$ cat config.mk
export PLATFORM = ihp-sg13g2
export DESIGN_NAME = mips_mult_wb_scheduler
export DESIGN_NICKNAME = d
export VERILOG_FILES = /design/src/rtl/mips_pkg.sv /design/src/rtl/mips_wb_slot_table.sv /design/src/rtl/mips_mult_wb_scheduler.sv
export SDC_FILE = /design/constraint.sdc
export NUM_CORES = 1
export LEC_CHECK = 0
export BUFFER_PORTS_ARGS = -buffer_cell sg13g2_buf_2
export CAP_MARGIN = 20
export CELL_PAD_IN_SITES_DETAIL_PLACEMENT = 2
export CELL_PAD_IN_SITES_GLOBAL_PLACEMENT = 2
export CORE_MARGIN = 20
export CORE_UTILIZATION = 42
export DETAILED_ROUTE_END_ITERATION = 16
export GPL_ROUTABILITY_DRIVEN = 0
export PLACE_DENSITY = 0.89
export SKIP_CTS_REPAIR_TIMING = 1
export SLEW_MARGIN = 20
export SYNTH_ARGS = -nofsm -noshare
export SYNTH_HDL_FRONTEND = slang
export SYNTH_HIERARCHICAL = 1
export SYNTH_SLANG_ARGS = --single-unit
$ cat constraint.sdc
create_clock -name clk -period 2.8 [get_ports clk]
set_input_delay 0.56 -clock clk [delete_from_list [all_inputs] [get_ports clk]]
set_output_delay 0.56 -clock clk [all_outputs]
set_load 0.005 [all_outputs]
$ cat src/rtl/mips_pkg.sv
// rtl/mips_pkg.sv - shared types and latency defaults for the multiply write-back scheduler
package mips_pkg;

    localparam int REG_ADDR_W      = 5;
    localparam int MULT_WB_LAT_DEF = 5;
    localparam int ALU_WB_LAT_DEF  = 3;

    typedef struct packed {
        logic                  valid;
        logic                  is_mult;
        logic [REG_ADDR_W-1:0] dest;
    } wb_slot_t;

    function automatic wb_slot_t make_slot(input logic is_mult, input logic [REG_ADDR_W-1:0] dest);
        wb_slot_t s;
        s.valid   = 1'b1;
        s.is_mult = is_mult;
        s.dest    = dest;
        return s;
    endfunction

endpackage

$ cat src/rtl/mips_wb_slot_table.sv
// rtl/mips_wb_slot_table.sv - write-port reservation shift register with top and mid insert
module mips_wb_slot_table
    import mips_pkg::*;
#(
    parameter int DEPTH = 5,
    parameter int MID   = 2
) (
    input  logic                  clk,
    input  logic                  rst,
    input  logic                  top_wr,
    input  wb_slot_t              top_entry,
    input  logic                  mid_wr,
    input  wb_slot_t              mid_entry,
    output wb_slot_t [DEPTH-1:0]  slots
);

    wb_slot_t [DEPTH-1:0] slots_q;
    wb_slot_t [DEPTH-1:0] slots_d;

    // Register k holds what writes k cycles from now; the insert lands one slot below the
    // logical reservation slot because the shift happens on the same edge.
    always_comb begin
        slots_d = '0;
        for (int k = 0; k < DEPTH - 1; k++) begin
            slots_d[k] = slots_q[k+1];
        end
        slots_d[DEPTH-1] = top_wr ? top_entry : '0;
        if (mid_wr) begin
            slots_d[MID] = mid_entry;
        end
    end

    always_ff @(posedge clk or negedge rst) begin
        if (!rst) begin
            slots_q <= '0;
        end else begin
            slots_q <= slots_d;
        end
    end

    assign slots = slots_q;

endmodule

$ cat src/rtl/mips_mult_wb_scheduler.sv
// rtl/mips_mult_wb_scheduler.sv - issue-time hazard check and write-port ownership for the multiplier
module mips_mult_wb_scheduler
    import mips_pkg::*;
#(
    parameter int MULT_WB_LAT = MULT_WB_LAT_DEF,
    parameter int ALU_WB_LAT  = ALU_WB_LAT_DEF
) (
    input  logic                  clk,
    input  logic                  rst,
    input  logic                  issue_valid_D,
    input  logic                  mult_start_D,
    input  logic                  reg_write_D,
    input  logic [REG_ADDR_W-1:0] dest_D,
    input  logic [REG_ADDR_W-1:0] src_a_D,
    input  logic [REG_ADDR_W-1:0] src_b_D,
    input  logic                  flush_D,
    output logic                  stall_D,
    output logic                  wb_valid_W,
    output logic                  wb_is_mult_W,
    output logic [REG_ADDR_W-1:0] wb_dest_W,
    output logic [2:0]            mult_inflight,
    output logic                  hazard_raw,
    output logic                  hazard_waw,
    output logic                  hazard_port
);

    wb_slot_t [MULT_WB_LAT-1:0] slots;

    logic       mult_cand;
    logic       alu_cand;
    logic       raw_hit;
    logic       waw_hit;
    logic       port_hit;
    logic       stall;
    logic       mult_issue;
    logic       alu_issue;
    logic       mult_retire;
    logic [2:0] inflight_d;
    logic [2:0] inflight_q;

    assign mult_cand = mult_start_D & (dest_D != '0);
    assign alu_cand  = ~mult_start_D & reg_write_D & (dest_D != '0);

    // The logical top slot is always empty in the registers, so scanning 1..LAT-1 covers
    // every in-flight multiply except the one writing this cycle (regfile is write-first).
    always_comb begin
        raw_hit = 1'b0;
        waw_hit = 1'b0;
        for (int k = 1; k < MULT_WB_LAT; k++) begin
            if (slots[k].valid && slots[k].is_mult) begin
                if ((src_a_D != '0 && src_a_D == slots[k].dest) ||
                    (src_b_D != '0 && src_b_D == slots[k].dest)) begin
                    raw_hit = 1'b1;
                end
                if (k > ALU_WB_LAT && alu_cand && dest_D == slots[k].dest) begin
                    waw_hit = 1'b1;
                end
            end
        end
        port_hit = alu_cand & slots[ALU_WB_LAT].valid;
    end

    assign hazard_raw  = rst & issue_valid_D & raw_hit;
    assign hazard_waw  = rst & issue_valid_D & waw_hit;
    assign hazard_port = rst & issue_valid_D & port_hit;

    assign stall   = issue_valid_D & ~flush_D & (raw_hit | waw_hit | port_hit);
    assign stall_D = rst & stall;

    assign mult_issue  = issue_valid_D & ~flush_D & ~stall & mult_cand;
    assign alu_issue   = issue_valid_D & ~flush_D & ~stall & alu_cand;
    assign mult_retire = slots[0].valid & slots[0].is_mult;

    mips_wb_slot_table #(
        .DEPTH (MULT_WB_LAT),
        .MID   (ALU_WB_LAT - 1)
    ) u_slot_table (
        .clk       (clk),
        .rst       (rst),
        .top_wr    (mult_issue),
        .top_entry (make_slot(1'b1, dest_D)),
        .mid_wr    (alu_issue),
        .mid_entry (make_slot(1'b0, dest_D)),
        .slots     (slots)
    );

    always_comb begin
        inflight_d = inflight_q + {2'b00, mult_issue} - {2'b00, mult_retire};
    end

    always_ff @(posedge clk or negedge rst) begin
        if (!rst) begin
            inflight_q <= '0;
        end else begin
            inflight_q <= inflight_d;
        end
    end

    assign mult_inflight = inflight_q;
    assign wb_valid_W    = rst & slots[0].valid;
    assign wb_is_mult_W  = rst & slots[0].is_mult;
    assign wb_dest_W     = rst ? slots[0].dest : '0;

endmodule

Word-level counts from Yosys, hierarchy flattened
Index checks and enable logic that the tools add are counted.
{"block": "op_classes", "n_addsub": 2, "eq_ne": 9, "mux": 13, "bitwise_logic": 22, "reduce_logical": 20}
{"op": "$eq A5 B5 Y1", "count": 9}
{"op": "$and A1 B1 Y1", "count": 17}
{"op": "$reduce_bool A5 Y1", "count": 3}
{"op": "$mux W7", "count": 2}
{"op": "$logic_and A1 B1 Y1", "count": 13}
{"op": "$mux W1", "count": 10}
{"op": "$mux W5", "count": 1}
{"op": "$logic_or A1 B1 Y1", "count": 4}
{"op": "$add A3 B1 Y3", "count": 1}
{"op": "$not A1 Y1", "count": 3}
{"op": "$sub A3 B1 Y3", "count": 1}
{"op": "$or A1 B1 Y1", "count": 2}
{"block": "totals", "register_bits": 38, "out_inout_bits": 14, "word_cells": 82}

Longest topological paths before layout
Gate-level depths: netlist of the first run.
{"block": "depth", "depth_word": 19, "ltp_mapped": 10}

By module
The synthesis of the first run kept the hierarchy.
{"mod": "mips_wb_slot_table", "instances": 1, "cells_per_inst": 71, "area_per_inst_um2": 2102.9, "seq_area_each_um2": 1714.6}
{"mod": "mips_mult_wb_scheduler", "instances": 1, "cells_per_inst": 128, "area_per_inst_um2": 1640.2, "seq_area_each_um2": 147.0}

Worst setup path after synthesis of the first run
No wires, ideal clock.
{"block": "synth_timing", "path_type": "input to output", "start": "in src_b_D[1]", "end": "out stall_D", "arrival_time_ps": 1380, "t_required_ps": 2240, "slack_ps": 860, "path_stages": 7, "cell_sequence": "nor4_2 nand2b_2 nand4_1 a21oi_2 nor4_2 and3_1 nor3_1"}
{"block": "synth_via", "elab_chain_len": 15, "elab_cells_between_ends": 25, "cone_classes": "4 x eq/ne; 8 x mux; 4 x bitwise; 9 x reduce/logical"}
{"element": "start, declared", "line": "mips_mult_wb_scheduler.sv:15", "text": "input logic [REG_ADDR_W-1:0] src_b_D,"}
{"element": "$eq A5 B5 Y1 or $reduce_bool A5 Y1 (tied branches)", "line": "mips_mult_wb_scheduler.sv:52", "text": "(src_b_D != '0 && src_b_D == slots[k].dest)) begin"}
{"element": "$logic_and A1 B1 Y1", "line": "mips_mult_wb_scheduler.sv:52"}
{"element": "$logic_or A1 B1 Y1", "line": "mips_mult_wb_scheduler.sv:51", "text": "if ((src_a_D != '0 && src_a_D == slots[k].dest) ||"}
{"element": "$mux W1", "line": "mips_mult_wb_scheduler.sv:51"}
{"element": "$mux W1", "line": "mips_mult_wb_scheduler.sv:50", "text": "if (slots[k].valid && slots[k].is_mult) begin"}
{"element": "$mux W1", "line": "mips_mult_wb_scheduler.sv:51"}
{"element": "$mux W1", "line": "mips_mult_wb_scheduler.sv:50"}
{"element": "$mux W1", "line": "mips_mult_wb_scheduler.sv:51"}
{"element": "$mux W1", "line": "mips_mult_wb_scheduler.sv:50"}
{"element": "$mux W1", "line": "mips_mult_wb_scheduler.sv:51"}
{"element": "$mux W1 (*)", "line": "mips_mult_wb_scheduler.sv:50"}
{"element": "$or A1 B1 Y1 (*) (2 in series)", "line": "mips_mult_wb_scheduler.sv:67", "text": "assign stall = issue_valid_D & ~flush_D & (raw_hit | waw_hit | port_hit);"}
{"element": "$and A1 B1 Y1 (*)", "line": "mips_mult_wb_scheduler.sv:67"}
{"element": "$and A1 B1 Y1 (*)", "line": "mips_mult_wb_scheduler.sv:68", "text": "assign stall_D = rst & stall;"}
{"element": "end, declared", "line": "mips_mult_wb_scheduler.sv:17", "text": "output logic stall_D,"}
Mark *: on every way between the ends. The rest lies on a longest branch, timed or not.

Worst setup path after layout of the first run
{"block": "layout_timing", "start": "in src_b_D[2]", "end": "out stall_D"}
The elaborated chain is that of the path after synthesis.

==> results of run 1 <==
[cell families after synthesis]
kind of cell,Yosys count,share of synthesized area (%)
buf+inv,26,5.91
other cells,2,0.388
simple gates,72,19.6
flops,38,49.7
mux,8,3.88
xor+xnor,47,18.2
compound gates,6,2.23
[routing by layer]
metal   track usage [%]  vias to the layer above  routed length (um)
Metal5                0                        -                   0
Metal3             8.12                        9                2740
Metal2             14.8                      615                4070
Metal1                -                      732                   -
Metal4            0.212                        0                  78
[cell usage in the layout, fill, tap and decap left out, drive strengths merged, types with 5 or more instances in the layout]
master,count
nand2b,5
xor2,29
nor4,5
nand2,8
nor2,6
nand4,9
xnor2,18
nor3,12
mux2,8
inv,5
buf,49
and2,15
dfrbpq,38
[power breakdown]
group	switching [W]	internal (W)
logic	0.0000591	0.0000639
registers	0.0000271	0.000782
clock network	0.000120	0.000120
[final cells by class]
cell class | instances | area [um^2]
tie cells | 4 | 29.0
repair buffers | 40 | 352
fillers | 551 | 4490
inverters | 3 | 16.3
flip-flops and latches | 38 | 1860
clock inverters | 2 | 10.9
clock buffers | 9 | 131
multi-input cells | 133 | 1650
[registers in the layout, summed over array words and instances, names as in the netlist]
register / count
u_slot_table/slots: 35
mult_inflight: 3
[stage by stage]
stage	total power, W	instances	hold slack [ps]	setup slack, ps
2_1_floorplan	0.000881	201	191	860
3_3_place_gp	0.000937	218	195	532
3_5_place_dp	0.000942	218	197	474
4_1_cts	0.00118	229	206	473
5_1_grt	0.00121	229	209	389
6_report	0.00117	229	206	484
[final timing paths]
check	startpoint	endpoint	slack, ps	cells after the start
worst min register to register	u_slot_table/slots[19]	u_slot_table/slots[12]	210	0
worst min-delay path	u_slot_table/slots[19]	u_slot_table/slots[12]	210	0
worst max-delay path	src_b_D[2]	stall_D	480	9
worst max register to register	u_slot_table/slots[15]	u_slot_table/slots[16]	1090	8
min in group asynchronous	rst	u_slot_table/slots[7]	770	2
max in group asynchronous	rst	u_slot_table/slots[25]	1520	4
==> impl_metrics.env, run 1 <==
export IMPL_die_h_um=134
export IMPL_dieArea_mm2=0.0181
export IMPL_hold_violations=0
export IMPL_place_hpwl_um=5510
export IMPL_cts_sinks=38
export IMPL_synth_top_cells_by_count="dfrbpq_1 (38), xor2_1 (29), buf_1 (22)"
export IMPL_synth_cell_types=30
export IMPL_core_mm2=0.00853
export IMPL_max_stage_delay_ps=330
export IMPL_drtPass1Iterations=4
export IMPL_cp_arrival_ps=1760
export IMPL_initial_utilization_pct=43.9
export IMPL_yosysSeqAreaShare_pct=49.7
export IMPL_grt_pass1_vias=1558
export IMPL_wl_per_cell_um=30.1
export IMPL_crit_buf_inv=2
export IMPL_remaining_drc_errors=0
export IMPL_htreeDepth=3
export IMPL_fin_area_mm2=0.00405
export IMPL_taps=0
export IMPL_cts_tree="done"
export IMPL_path_max_fanout=6
export IMPL_maxSlewViolCount=0
export IMPL_required_ps=2240
export IMPL_via_per_inst=5.92
export IMPL_endpoint_kind="output pin"
export IMPL_post_route_util_pct=47.4
export IMPL_grt_max_degree=9
export IMPL_setup_viol=0
export IMPL_final_layout_size_suffix_gt1_share_pct=24.0
export IMPL_cp_start_kind="input pin"
export IMPL_drt_wl_total_um=6890
export IMPL_ys_seq_elements=38
export IMPL_overflow=0
export IMPL_rsz0062_at_grt="no"
export IMPL_cts_root_buf="buf_4"
export IMPL_netlist_area_mm2=0.00374
export IMPL_syn_area_per_cell_um2=18.8
export IMPL_final_nets=250
export IMPL_min_period_over_period_pct=82.7
export IMPL_ant_nets=0
export IMPL_syn_instance_count=199
export IMPL_peakVddDrop_mv=2.85
export IMPL_fmax_ghz=0.432
export IMPL_ys_flop_type="dfrbpq_1"
export IMPL_drtIter0Drc=76
export IMPL_synthTopCellsByArea="dfrbpq_1 (50%), xor2_1 (11%), xnor2_1 (7.0%)"
export IMPL_crit_path_top_delay_cell="nor4_2"
export IMPL_maxCapViolations=0
export IMPL_synth_most_common_cell="dfrbpq_1"
export IMPL_hold_class="flop to flop"
export IMPL_power_density_mw_per_mm2=290
export IMPL_skew_ps=4.48
export IMPL_io_buffers=34
export IMPL_io_pins=35
export IMPL_yosys_warnings=4
export IMPL_antenna_found_initial=0
export IMPL_syn2layout_area_growth_pct=8.09
export IMPL_routed_via_count=1356
export IMPL_clock_path_buffers=2
export IMPL_yosys_area_top_type="dfrbpq_1"
export IMPL_fin_crit_ps=2320
export IMPL_relSlewSlack_pct=86.4
export IMPL_die_x_um=134
export IMPL_cts_buffers=9
export IMPL_dpl_instance_area_mm2=0.00390
export IMPL_gr_usage_all_layers_pct=5.55
export IMPL_num_rows=24
export IMPL_run_status="finished, final reports clean"
export IMPL_synth_top_area_share_pct=49.7
export IMPL_leakage_nw=292
export IMPL_clk_latency_ps=230
export IMPL_n_antenna_cell=0
export IMPL_drv_fanout=0
export IMPL_clk_pin_slew_ps=40
export IMPL_grt_pass1_wl_um=10500
export IMPL_critPathTopFamily="simple AND/OR/NAND/NOR gates"
export IMPL_crit_type="input pin to output pin"
export IMPL_setup_tns_ps=0
export IMPL_crit_path_cell_trace="buf_2 -> nor4_2 -> nand2b_2 -> nand4_1 -> a21oi_2 -> nor4_2 -> and3_1 -> nor3_1 -> buf_2"
export IMPL_worst_slew_pin_slew_ps=340
Note: power is estimated with default switching activity, not from simulation.
==> run 2, diff against run 1 <==
- CORE_UTILIZATION: 42 -> 39
- PLACE_DENSITY: 0.89 -> 0.84
- clock period: 2.8 -> 2.3 ns (I/O delays scaled with it)
==> impl_metrics.env, run 2 (synthesis results as in run 1) <==
export IMPL_run_status="finished, final reports clean"
export IMPL_die_h_um=138
export IMPL_final_nets=252
export IMPL_dpl_instance_area_mm2=0.00392
export IMPL_final_layout_size_suffix_gt1_share_pct=23.8
export IMPL_maxCapViolations=0
export IMPL_wl_per_cell_um=28.7
export IMPL_cts_buffers=9
export IMPL_taps=0
export IMPL_fin_crit_ps=1990
export IMPL_via_per_inst=5.77
export IMPL_largest_register_ffs=35
export IMPL_most_common_layout_cells="dfrbpq_1 (38), buf_2 (34), xor2_1 (29)"
export IMPL_drtIter0Drc=46
export IMPL_overflow=0
export IMPL_antenna_found_initial=0
export IMPL_maxSlewViolCount=0
export IMPL_power_density_mw_per_mm2=352
export IMPL_endpoint_kind="output pin"
export IMPL_worst_slew_pin_slew_ps=214
export IMPL_remaining_drc_errors=0
export IMPL_core_mm2=0.00921
export IMPL_syn2layout_area_growth_pct=8.48
export IMPL_grt_pass1_vias=1510
export IMPL_ant_nets=0
export IMPL_grt_max_degree=9
export IMPL_drt_wl_total_um=6630
export IMPL_initial_utilization_pct=40.7
export IMPL_dieArea_mm2=0.0190
export IMPL_clk_latency_ps=230
export IMPL_n_antenna_cell=0
export IMPL_leakage_nw=337
export IMPL_hold_ws_ps=207
export IMPL_hold_violations=0
export IMPL_cts_sinks=38
export IMPL_path_max_fanout=5
export IMPL_clock_path_buffers=2
export IMPL_drtPass1Iterations=4
export IMPL_io_pins=35
export IMPL_hold_class="flop to flop"
export IMPL_cp_arrival_ps=1530
export IMPL_place_hpwl_um=5380
export IMPL_crit_path_top_delay_cell="nor4_2"
export IMPL_mostFrequentLayoutCell="dfrbpq_1"
export IMPL_required_ps=1840
export IMPL_crit_type="input pin to output pin"
export IMPL_setup_tns_ps=0
export IMPL_drv_fanout=0
export IMPL_io_buffers=34
export IMPL_skew_ps=4.55
export IMPL_crit_path_cell_trace="buf_2 -> nor4_2 -> nand2b_2 -> nand4_1 -> a21oi_2 -> nor4_2 -> buf_1 -> nor2_1 -> buf_2"
export IMPL_cts_tree="done"
export IMPL_max_stage_delay_ps=180
export IMPL_fmax_ghz=0.504
export IMPL_htreeDepth=3
export IMPL_peakVddDrop_mv=2.20
export IMPL_power_w=0.00143
export IMPL_die_x_um=138
export IMPL_clk_pin_slew_ps=40
export IMPL_routed_via_count=1334
export IMPL_rsz0062_at_grt="no"
export IMPL_min_period_over_period_pct=86.3
export IMPL_cp_start_kind="input pin"
export IMPL_cts_root_buf="buf_4"
export IMPL_gr_usage_all_layers_pct=5.18
export IMPL_relSlewSlack_pct=91.5
export IMPL_num_rows=25
export IMPL_setup_viol=0
export IMPL_grt_pass1_wl_um=10500
export IMPL_fin_area_mm2=0.00406
==> run 2: per-layer routing <==
layer / vias to the layer above / track usage, % / wire [um]
Metal1: 737 / - / -
Metal2: 595 / 13.8 / 3810
Metal3: 2 / 7.66 / 2820
Metal4: 0 / 0 / 1
Metal5: - / 0 / 0
==> run 2: final timing paths <==
kind                                        start                      to  slack [ps]  depth (start not counted)
max reg2reg                u_slot_table/slots[17]  u_slot_table/slots[16]         780                          8
min reg2reg                u_slot_table/slots[19]  u_slot_table/slots[12]         210                          0
max                                    src_b_D[2]              hazard_raw         310                          9
min in group asynchronous                     rst   u_slot_table/slots[7]         470                          1
min                        u_slot_table/slots[19]  u_slot_table/slots[12]         210                          0
max in group asynchronous                     rst  u_slot_table/slots[32]        1130                          4
==> run 2: through the flow <==
stage               instances  worst slack (ps)  utilization (%)
CTS                       231               303             44.1
finish                    231               314             44.1
global route              231               227             44.1
global placement          220               321             42.6
detailed placement        220               296             42.6
floorplan                 201               533                -
==> run 2: layout make-up <==
| cell class | instances | area (um^2) |
|---|---|---|
| Fill cell | 583 | 5150 |
| Tie cell | 4 | 29.0 |
| Timing Repair Buffer | 42 | 367 |
| Sequential cell | 38 | 1860 |
| Clock inverter | 2 | 10.9 |
| Inverter | 3 | 16.3 |
| Clock buffer | 9 | 131 |
| Multi-Input combinational cell | 133 | 1650 |
==> run 2: power breakdown <==
group | internal [W] | switching [W] | total [W]
combinational | 0.0000781 | 0.0000722 | 0.000150
clock | 0.000146 | 0.000150 | 0.000296
sequential | 0.000951 | 0.0000312 | 0.000983
==> run 2: worst max-delay path, delay by kind of cell <==
family          cells  cell delay (ps)
compound gates      1               80
simple gates        5              630
buf+inv             3              350
==> run 3, diff against run 2 <==
- CORE_UTILIZATION: 39 -> 42
- PLACE_DENSITY: 0.84 -> 0.89
- clock period: 2.3 -> 2.4 ns (I/O delays scaled with it)
==> impl_metrics.env, run 3 (synthesis results as in run 1) <==
export IMPL_io_buffers=34
export IMPL_hold_ws_ps=206
export IMPL_post_route_util_pct=47.5
export IMPL_setup_viol=0
export IMPL_drt_wl_total_um=7040
export IMPL_worst_slew_pin_slew_ps=239
export IMPL_largest_register_ffs=35
export IMPL_hold_violations=0
export IMPL_peakVddDrop_mv=3.25
export IMPL_cts_sinks=38
export IMPL_ant_nets=0
export IMPL_core_mm2=0.00853
export IMPL_routed_via_count=1393
export IMPL_hold_class="flop to flop"
export IMPL_wl_metal2_um=4140
export IMPL_grt_max_degree=9
export IMPL_r2r_slack_ps=830
export IMPL_most_common_layout_cells="dfrbpq_1 (38), buf_2 (34), xor2_1 (29)"
export IMPL_antenna_found_initial=0
export IMPL_post_place_ws_ps=346
export IMPL_fin_ws_ps=364
export IMPL_cp_arrival_ps=1560
export IMPL_skew_ps=4.73
export IMPL_die_x_um=134
export IMPL_fmax_ghz=0.491
export IMPL_power_density_mw_per_mm2=337
export IMPL_max_stage_delay_ps=200
export IMPL_taps=0
export IMPL_clk_latency_ps=230
export IMPL_maxSlewViolCount=0
export IMPL_rsz0062_at_grt="no"
export IMPL_grt_pass1_vias=1546
export IMPL_die_h_um=134
export IMPL_gr_usage_all_layers_pct=5.81
export IMPL_final_nets=251
export IMPL_place_hpwl_um=5530
export IMPL_mostFrequentLayoutCell="dfrbpq_1"
export IMPL_io_pins=35
export IMPL_run_status="finished, final reports clean"
export IMPL_leakage_nw=293
export IMPL_cts_root_buf="buf_4"
export IMPL_grt_pass1_wl_um=11000
export IMPL_fin_area_mm2=0.00405
export IMPL_dpl_instance_area_mm2=0.00391
export IMPL_cp_start_kind="input pin"
export IMPL_wl_per_cell_um=30.6
export IMPL_endpoint_kind="output pin"
export IMPL_crit_path_cell_trace="buf_2 -> nor4_2 -> nand2b_2 -> nand4_1 -> a21oi_2 -> nor4_2 -> buf_1 -> nor2_1 -> buf_2"
export IMPL_min_period_over_period_pct=84.8
export IMPL_num_rows=24
export IMPL_drv_fanout=0
export IMPL_syn2layout_area_growth_pct=8.29
export IMPL_via_per_inst=6.06
export IMPL_overflow=0
export IMPL_remaining_drc_errors=0
export IMPL_clock_path_buffers=2
export IMPL_crit_type="input pin to output pin"
export IMPL_initial_utilization_pct=43.9
export IMPL_maxCapViolations=0
export IMPL_htreeDepth=3
export IMPL_setup_tns_ps=0
export IMPL_drtIter0Drc=71
export IMPL_final_layout_size_suffix_gt1_share_pct=23.9
export IMPL_drtPass1Iterations=4
export IMPL_dr_wl_metal3_um=2820
export IMPL_path_max_fanout=5
export IMPL_fin_crit_ps=2040
export IMPL_hold_path_depth=0
export IMPL_crit_path_top_delay_cell="nor4_2"
export IMPL_clk_pin_slew_ps=40
export IMPL_cts_tree="done"
export IMPL_relSlewSlack_pct=90.5
export IMPL_dieArea_mm2=0.0181
export IMPL_n_antenna_cell=0
export IMPL_r2r_cells=8
export IMPL_wl_metal4_um=79
export IMPL_cts_buffers=9
export IMPL_required_ps=1920
## run 3: cell count changes in the layout (fill, tap and decap cells not counted), sizes merged
cell  change
buf       -1
## run 3: final timing paths
path,startpoint,endpoint
max in group asynchronous,rst,u_slot_table/slots[25]
min,u_slot_table/slots[13],u_slot_table/slots[6]
min reg2reg,u_slot_table/slots[13],u_slot_table/slots[6]
min in group asynchronous,rst,u_slot_table/slots[0]
max reg2reg,u_slot_table/slots[29],u_slot_table/slots[16]
max,src_a_D[2],hazard_raw
## run 3: layout make-up
class / count / area [um^2]
Clock buffer: 9 / 131
Clock inverter: 2 / 10.9
Fill cell: 544 / 4480
Inverter: 3 / 16.3
Multi-Input combinational cell: 133 / 1650
Sequential cell: 38 / 1860
Tie cell: 4 / 29.0
Timing Repair Buffer: 41 / 359
## run 3: metal layers
metal,vias to the layer above,share of wire (%),track usage [%]
Metal5,-,0,0
Metal4,0,1.1,0
Metal2,642,59,16.2
Metal1,736,-,-
Metal3,15,40,8.08
## run 3: stage by stage
stage	power (W)	cells
2_1_floorplan	0.00103	201
5_1_grt	0.00142	230
3_5_place_dp	0.00110	219
6_report	0.00137	230
3_3_place_gp	0.00109	219
4_1_cts	0.00138	230
## run 3: critical path, delay by kind of cell
family          cells  cell delay, ps
compound gates      1              80
buf+inv             3             360
simple gates        5             630
## run 3: power breakdown
part	internal [W]	switching [W]
clock	0.000140	0.000139
combinational	0.0000746	0.0000704
sequential	0.000912	0.0000316
